--- config.mk ---
export PLATFORM = ihp-sg13g2
export DESIGN_NAME = enable_table_loader
export DESIGN_NICKNAME = d
export VERILOG_FILES = /design/src/rtl/enable_table_loader_pkg.sv /design/src/rtl/enable_table_loader_entry_unpacker.sv /design/src/rtl/enable_table_loader.sv
export SDC_FILE = /design/constraint.sdc
export NUM_CORES = 1
export LEC_CHECK = 0
export BUFFER_PORTS_ARGS = -buffer_cell sg13g2_buf_4
export CAP_MARGIN = 30
export CORE_MARGIN = 20
export CORE_UTILIZATION = 55
export CTS_BUF_LIST = sg13g2_buf_16
export CTS_CLUSTER_DIAMETER = 80
export DETAILED_ROUTE_END_ITERATION = 8
export PLACE_DENSITY = 0.87
export SLEW_MARGIN = 20
export SYNTH_ARGS = -nofsm -noshare
export SYNTH_HDL_FRONTEND = slang
export SYNTH_SLANG_ARGS = --single-unit
export TNS_END_PERCENT = 30
--- constraint.sdc ---
create_clock -name fpga_clk -period 3.8 [get_ports fpga_clk]
set_input_delay 0.38 -clock fpga_clk [delete_from_list [all_inputs] [get_ports fpga_clk]]
set_output_delay 0.38 -clock fpga_clk [all_outputs]
set_load 0.1 [all_outputs]
--- src/rtl/enable_table_loader_pkg.sv ---
// Shared types and geometry for the enable-table loader: FSM states, table
// dimensions and the bit layout of one 2-bit table entry.
package enable_table_loader_pkg;

    typedef enum logic [2:0] {
        S_IDLE,
        S_REQ,
        S_WAIT,
        S_WRITE,
        S_DONE,
        S_ERROR
    } state_e;

    localparam int ENTRIES_PER_CONFIG = 512;
    localparam int BYTES_PER_CONFIG   = 128;
    localparam int ENTRIES_PER_BYTE   = 4;

    localparam int ENTRY_W = $clog2(ENTRIES_PER_CONFIG);
    localparam int SUB_W   = $clog2(ENTRIES_PER_BYTE);

    // Bit positions inside one table entry.
    localparam int TBL_RAM_BIT = 1;
    localparam int TBL_BUS_BIT = 0;

    function automatic logic [23:0] config_base(input logic [23:0] base,
                                                input logic [3:0]  sel);
        return base + (24'(sel) << $clog2(BYTES_PER_CONFIG));
    endfunction

endpackage

--- src/rtl/enable_table_loader_entry_unpacker.sv ---
// Selects one 2-bit enable entry out of a config-store byte; entry n of a
// byte lives in bits [2n+1:2n].
module entry_unpacker
    import enable_table_loader_pkg::*;
(
    input  logic [7:0]       data_i,
    input  logic [SUB_W-1:0] sub_i,
    output logic [1:0]       val_o
);

    logic [1:0] pair;

    assign pair               = data_i[{sub_i, 1'b0} +: 2];
    assign val_o[TBL_RAM_BIT] = pair[1];
    assign val_o[TBL_BUS_BIT] = pair[0];

endmodule

--- src/rtl/enable_table_loader.sv ---
// Loads one 512-entry enable table from the config store, one byte (four
// entries) at a time, holding the target CPU off until the table is complete.
module enable_table_loader
    import enable_table_loader_pkg::*;
#(
    parameter logic [23:0] BASE_ADDR      = 24'h100000,
    parameter int          TIMEOUT_CYCLES = 1024
) (
    input  logic        fpga_clk,
    input  logic        reset,
    input  logic        start,
    input  logic [3:0]  config_sel,
    output logic        rd_req,
    output logic [23:0] rd_addr,
    input  logic [7:0]  rd_data,
    input  logic        rd_valid,
    output logic        table_we,
    output logic [8:0]  table_write_addr,
    output logic [1:0]  table_val,
    output logic        busy,
    output logic        done,
    output logic        error,
    output logic        cpu_hold
);

    localparam int                 TMO_W      = (TIMEOUT_CYCLES > 1) ? $clog2(TIMEOUT_CYCLES) : 1;
    localparam logic [TMO_W-1:0]   TMO_LAST   = TMO_W'(TIMEOUT_CYCLES - 1);
    localparam logic [ENTRY_W-1:0] LAST_ENTRY = ENTRY_W'(ENTRIES_PER_CONFIG - 1);
    localparam logic [SUB_W-1:0]   LAST_SUB   = SUB_W'(ENTRIES_PER_BYTE - 1);

    state_e               state_q;
    logic [23:0]          addr_q;
    logic [ENTRY_W-1:0]   entry_q;
    logic [7:0]           data_q;
    logic [TMO_W-1:0]     tmo_q;
    logic                 rd_req_q;
    logic                 we_q;
    logic [1:0]           val_q;
    logic                 busy_q;
    logic                 done_q;
    logic                 error_q;
    logic                 hold_q;

    logic [ENTRY_W-1:0]   entry_d;
    logic [7:0]           unpack_data_d;
    logic [SUB_W-1:0]     unpack_sub_d;
    logic [1:0]           val_d;

    assign entry_d = entry_q + 1'b1;

    // The first entry of a byte is unpacked straight from rd_data while it is
    // being captured; the remaining three come from the captured copy.
    assign unpack_data_d = (state_q == S_WAIT) ? rd_data : data_q;
    assign unpack_sub_d  = (state_q == S_WAIT) ? entry_q[SUB_W-1:0] : entry_d[SUB_W-1:0];

    entry_unpacker u_unpacker (
        .data_i (unpack_data_d),
        .sub_i  (unpack_sub_d),
        .val_o  (val_d)
    );

    // NOTE: every register below is assigned with <= so all of them update
    // together from the pre-edge values; blocking assignments here would let
    // later statements see half-updated state.
    always_ff @(posedge fpga_clk or posedge reset) begin
        if (reset) begin
            state_q  <= S_IDLE;
            addr_q   <= '0;
            entry_q  <= '0;
            data_q   <= '0;
            tmo_q    <= '0;
            rd_req_q <= 1'b0;
            we_q     <= 1'b0;
            val_q    <= '0;
            busy_q   <= 1'b0;
            done_q   <= 1'b0;
            error_q  <= 1'b0;
            hold_q   <= 1'b1;
        end else begin
            done_q <= 1'b0;
            case (state_q)
                S_IDLE: begin
                    if (start) begin
                        addr_q   <= config_base(BASE_ADDR, config_sel);
                        entry_q  <= '0;
                        error_q  <= 1'b0;
                        hold_q   <= 1'b1;
                        rd_req_q <= 1'b1;
                        busy_q   <= 1'b1;
                        state_q  <= S_REQ;
                    end
                end
                S_REQ: begin
                    tmo_q   <= '0;
                    state_q <= S_WAIT;
                end
                S_WAIT: begin
                    // A response in the final timeout cycle still counts.
                    if (rd_valid) begin
                        data_q   <= rd_data;
                        rd_req_q <= 1'b0;
                        we_q     <= 1'b1;
                        val_q    <= val_d;
                        state_q  <= S_WRITE;
                    end else if (tmo_q == TMO_LAST) begin
                        rd_req_q <= 1'b0;
                        busy_q   <= 1'b0;
                        error_q  <= 1'b1;
                        state_q  <= S_ERROR;
                    end else begin
                        tmo_q <= tmo_q + 1'b1;
                    end
                end
                S_WRITE: begin
                    if (entry_q[SUB_W-1:0] != LAST_SUB) begin
                        entry_q <= entry_d;
                        val_q   <= val_d;
                    end else begin
                        we_q <= 1'b0;
                        if (entry_q == LAST_ENTRY) begin
                            busy_q  <= 1'b0;
                            done_q  <= 1'b1;
                            hold_q  <= 1'b0;
                            state_q <= S_DONE;
                        end else begin
                            entry_q  <= entry_d;
                            addr_q   <= addr_q + 24'd1;
                            rd_req_q <= 1'b1;
                            state_q  <= S_REQ;
                        end
                    end
                end
                S_DONE:  state_q <= S_IDLE;
                S_ERROR: state_q <= S_IDLE;
                default: state_q <= S_IDLE;
            endcase
        end
    end

    assign rd_req           = rd_req_q;
    assign rd_addr          = addr_q;
    assign table_we         = we_q;
    assign table_write_addr = entry_q;
    assign table_val        = val_q;
    assign busy             = busy_q;
    assign done             = done_q;
    assign error            = error_q;
    assign cpu_hold         = hold_q;

endmodule
# == Word-level counts from Yosys, hierarchy flattened ==
# Index checks and enable logic that the tools add are counted.
# op_classes
n_addsub,4
mul,0
n_div,0
order_cmp,0
eq_ne,17
shifts,1
n_mux,43
bitwise,0
n_reduce_logical,17
# op_table
cell,count
2-to-1 mux 24 bit,3
one-hot mux 24 bit (2 select lines),1
2-to-1 mux 9 bit,3
"adder 24 x 1 -> 24 bit, second input constant",1
"adder 21 x 11 -> 22 bit, first input constant",1
2-to-1 mux 10 bit,2
one-hot mux 10 bit (2 select lines),1
"!= test 2 bit, second input constant",9
one-hot mux 9 bit (2 select lines),1
2-to-1 mux 1 bit,16
2-to-1 mux 3 bit,5
AND reduction 3 bit,5
one-hot mux 3 bit (4 select lines),1
AND reduction 4 bit,3
"adder 10 x 1 -> 10 bit, second input constant",1
"equality test 10 bit, second input constant",1
"adder 9 x 1 -> 9 bit, second input constant",1
"equality test 9 bit, second input constant",1
2-to-1 mux 8 bit,1
nonzero test 2 bit,4
indexed part select 8 x 4 -> 2 bit,1
"equality test 3 x 2 -> 1 bit, second input constant",2
2-to-1 mux 2 bit,3
one-hot mux 1 bit (2 select lines),3
11 further kinds,12
# word_totals
ff_bits,62
latch_bits,0
mem_bits_rw,0
rom_bits,0
inputBits,16
word_cells,94
memories,0

# == Logic depth before layout (Yosys ltp) ==
# logic_depth
word_depth,5
mapped_depth,8
ltp_nobuf,5

# == By module ==
# Synthesis repeated with hierarchy kept, for this count alone.
# hier_totals
hier_cells,368
hier_area_um2,6179.7
# by_module_without_submodules
mod,instances,cells_per_inst,area_per_inst_um2,seq_area_each_um2
enable_table_loader,1,366,6103.5,3037.3
entry_unpacker,1,2,76.2,0.0

# == Worst setup path before layout ==
# OpenSTA, ideal clock, no wires.
# synth_path
path_type,register -> register
start,"register addr_q[0], in the netlist rd_addr[0]"
end,"register addr_q[22], in the netlist rd_addr[22]"
setup_ns,0.117
t_arrival_ns,1.494
slack_ns,2.188
stages_incl_launch_ff,7
n_path_buf,1
synth_period_minus_slack_ns,1.612
path_cell_list,dfrbpq_1 -> nand3_1 -> nor4_2 -> buf_8 -> nand4_1 -> or4_1 -> nand2_1
# synth_between
elab_chain_cells,4
# synth_lines
item,line,source
"start, declared",enable_table_loader.sv:32,logic [23:0] addr_q;
"start signal, assigned",enable_table_loader.sv:84,"addr_q <= config_base(BASE_ADDR, config_sel);"
"start signal, assigned",enable_table_loader.sv:127,addr_q <= addr_q + 24'd1;
adder 24 x 1 -> 24 bit,enable_table_loader.sv:127,
2-to-1 mux 24 bit,enable_table_loader.sv:120,if (entry_q == LAST_ENTRY) begin
2-to-1 mux 24 bit,enable_table_loader.sv:115,if (entry_q[SUB_W-1:0] != LAST_SUB) begin
one-hot mux 24 bit (2 select lines),enable_table_loader.sv:81,case (state_q)
# Every way passes these cells. The select of a mux whose other input is x is not followed.
# A chain may end at the register's enable or synchronous reset.

# == Final worst setup path ==
# layout_path
start,"register entry_q[1], in the netlist table_write_addr[1]"
end,"register addr_q[14], in the netlist rd_addr[14]"
# layout_between
elab_chain_cells,3
# layout_lines
item,line,source
"start, declared",enable_table_loader.sv:33,logic [ENTRY_W-1:0] entry_q;
"start signal, assigned",enable_table_loader.sv:116,entry_q <= entry_d;
"start signal, assigned",enable_table_loader.sv:126,entry_q <= entry_d;
equality test 9 bit or != test 2 bit (tied branches),"enable_table_loader.sv:120, enable_table_loader.sv:115",
!= test 2 bit (no line),-,
AND reduction 4 bit (no line) *,-,
# Every way passes the cells marked *; elsewhere a longest branch is shown, timed or not.

==> summary.md <==
| Metric | Value |
|---|---|
| Status | finished with violations |
| Violations in the final reports | max-fanout violations |
| Via count | 3244 |
| Clock tree from TritonCTS | done |
| Clock edge transition at the registers on the reported setup and hold paths | 0.02 ns |
| Amount of wire on Metal3 after detailed routing | 4940 um |
| Achievable clock frequency | 0.562 GHz |
| Count of standard-cell rows | 27 |
| Worst r2r src | table_write_addr[1] |
| Global-route wire length before repair | 19900 um |
| Count of cells along the worst hold path | 2 |
| Critical Path Source Type | register |
| CP Capture Type | register |
| Setup Crit Path Kind | reg -> reg |
| Library cell with the largest summed area after synthesis | sg13g2_dfrbpq_1 |
| Predominant post-synthesis flop cell | sg13g2_dfrbpq_1 |
| Global-route total usage across every layer | 0.0814 |
| Starting Density | 0.580 |
| Final setup slack of the worst path | 2.02 ns |
| Mean instance size in the synthesized netlist | 16.5 um^2 |
| Area after detailed placement | 7080 um^2 |
| Yosys reg bits | 62 |
| Most repeated library cell on the critical path | sg13g2_buf_1 |
| Worst supply voltage drop on vdd | 3.58 mV |
| Max-cap violations | 0 |
| Drt pass-1 iters | 5 |
| HP Class | reg -> reg |
| Height of the die | 147 um |
| Cell count of the worst reg-to-reg path | 8 |
| Number of global-route vias before repair | 2989 |
| Drt via density | 6.95 |
| Routed wire per std cell | 27.0 um |
| CTS Hold Bufs | 0 |
| Fin nets | 483 |
| Number of max-fanout violations in the final report | 1 |
| Area enclosed by the die boundary | 21600 um^2 |
| Data required time at the worst endpoint | 3.89 ns |
| Fraction of final layout cells sized beyond drive strength 1 | 0.167 |
| Number of setup violations in the final report | 0 |
| Top post-synthesis cells by count | sg13g2_dfrbpq_1, sg13g2_o21ai_1, sg13g2_nand2_1, sg13g2_a21oi_1, sg13g2_nor2_1 |
| GRT overflow | 0 |
| Filler cell count in the final layout | 457 |
| Number of buffers inserted by port buffering | 56 |
| Remaining routing DRC violations | 0 |
| Pwr Density | 397 nW/um^2 |
| Largest family of logic cells by synthesized area | simple AND/OR/NAND/NOR gates |
| Cell with the largest stage delay on the worst path | sg13g2_nand4_1 |
| Max-slew violation total from the final report | 0 |
| Crit Path Max Fanout | 8 |
| CTS Buffer Depth | 2 |
| Synthesized net count | 398 |
| Wire length on Metal2 | 7050 um |
| Biggest cell delay along the critical path | 0.33 ns |
| Post-Synthesis Cell Area | 6310 um^2 |
| Worst slack, placed | 2.12 ns |
| Worst skew pair latency | 0.21 ns |
| Largest net degree at the start of global routing | 17 |
| CTS Root Buffer Type | sg13g2_buf_16 |
| Metal4 Routed Length | 612 um |
| Slew at the pin with the worst max-slew slack | 0.351 ns |
| Buffers inserted during post-CTS setup optimization | 0 |
| Mux share of post-synthesis cell area | 0.0495 |
| DP HPWL | 9340 um |
| Total number of H-tree levels | 4 |
| Finished Core Util | 0.723 |
| End of the worst hold path | data_q[5] |
| Slew Limit Headroom | 0.860 |
| Count leader, synth | sg13g2_dfrbpq_1 |
| Number of DRC violations after detailed-routing iteration 0 | 269 |
| Warnings, synthesis | 1 |
| Width of the die | 147 um |
| Unrepaired setup endpoints after global routing | false |
| Design Area, Final | 7860 um^2 |
| Number of instances in the synthesized netlist | 382 |
| Worst Min Path Start | data_q[5] |
| Number of buffers created by CTS | 17 |
| Area Overhead vs Synth | 24.7% |
| Routability Congestion | 0.496 |
| Register-to-Register Setup Slack | 2.02 ns |
| Unique masters post-synth | 33 |
| Layout Skew | 0.00341 ns |
| Core Footprint | 10900 um^2 |
| Crit share post-route | 0.468 |
| Fraction of post-synthesis cell area in the top cell type by area | 0.482 |
| Total negative slack for setup checks | 0 ns |
| Count of endpoints failing hold in the final timing report | 0 |
| Drt total wl | 12600 um |
| Compound-Gate Fraction of Synth Area | 0.146 |
| TritonCTS sink count | 62 |
| Critical path cell sequence | buf_1 -> nand2_1 -> a21oi_1 -> nand4_1 -> buf_1 -> buf_1 -> or4_1 -> nand2_1 |
| Number of diodes added for antenna fixing | 0 |
| Post-detailed-route count of antenna-violating nets | 0 |
| Lkg Pwr | 258 nW |
| Post-cts repair resize count | 0 |
| Leading post-synthesis cells by cell area | sg13g2_dfrbpq_1, sg13g2_o21ai_1, sg13g2_a21oi_1 |
| I/O pin count | 57 |
| Simple-gate share of the synthesized area | 0.259 |
| Well-tap cell count | 0 |
| Antenna violations before repair | 0 |
| Sequential area share after synthesis | 0.482 |
| Tmin final | 1.78 ns |
| Xor and xnor fraction of the mapped netlist area | 0.00921 |
| CP Data Arrival Time | 1.87 ns |
| RR Endpoint | rd_addr[14] |
[through the flow]
stage | cells | power (mW) | hold slack (ns)
floorplan | 382 | 2.03 | 0.263
global placement | 448 | 2.20 | 0.279
detailed placement | 448 | 2.23 | 0.291
CTS | 467 | 3.13 | 0.298
global route | 467 | 3.24 | 0.317
finish | 467 | 3.12 | 0.294
[area by class of cell]
class	instances	area [um^2]	area share
Clock buffer	17	771	0.0981
Clock inverter	2	10.9	0.00138
Inverter	16	87.1	0.0111
Multi-Input combinational cell	284	2930	0.372
Sequential cell	62	3040	0.386
Timing Repair Buffer	86	1030	0.131
[worst max-delay path by stage]
stage	start	endpoint	slack (ns)	cells after the start
6_report	table_write_addr[1]	rd_addr[14]	2.02	8
5_1_grt	table_write_addr[1]	rd_addr[13]	1.90	8
4_1_cts	table_write_addr[1]	rd_addr[14]	2.07	8
3_5_place_dp	table_write_addr[1]	rd_addr[14]	2.12	8
3_3_place_gp	table_write_addr[1]	rd_addr[14]	2.22	8
2_1_floorplan	reset	busy	2.12	1
[worst max-delay path, delay by kind of cell, from the launching register on]
family                 cells  cell delay [ns]
buffers and inverters      3             0.58
AO/OA/AOI/OAI              1             0.14
AND/OR/NAND/NOR            4             0.75
flip-flops                 1             0.21
[metal layers]
metal | GRT usage | up-vias | share of wire
Metal5 | 0 | - | 0.00032
Metal4 | 0.00214 | 4 | 0.049
Metal3 | 0.108 | 128 | 0.39
Metal2 | 0.232 | 1526 | 0.56
Metal1 | - | 1586 | -
[sequential cells by signal, indices dropped and copies added, names as in the netlist]
name	cells
table_we	1
table_write_addr	9
table_val	2
done	1
busy	1
data_q	8
state_q	3
cpu_hold	1
rd_req	1
tmo_q	10
error	1
rd_addr	24
[cell usage in the layout (no fill, tap or decap), types with 17 or more instances in the layout]
cell type	n
sg13g2_o21ai_1	42
sg13g2_nand3_1	21
sg13g2_nand2_1	33
sg13g2_nor2_1	30
sg13g2_a21oi_1	30
sg13g2_buf_1	30
sg13g2_dfrbpq_1	62
sg13g2_buf_4	56
sg13g2_buf_16	17
sg13g2_inv_1	18
[power by group]
group	switching, mW	internal, mW
logic	0.708	0.326
clock network	0.231	0.645
registers	0.105	1.11
total	1.04	2.08
[kinds of logic (layout without fill, tap and decap cells)]
logic type / after synthesis / in the layout
XOR/XNOR: 4 / 4
multiplexers: 15 / 15
buffers and inverters: 36 / 121
AND/OR/NAND/NOR: 171 / 171
flip-flops: 62 / 62
AO/OA/AOI/OAI: 94 / 94
(Power assumes the default switching activity.)
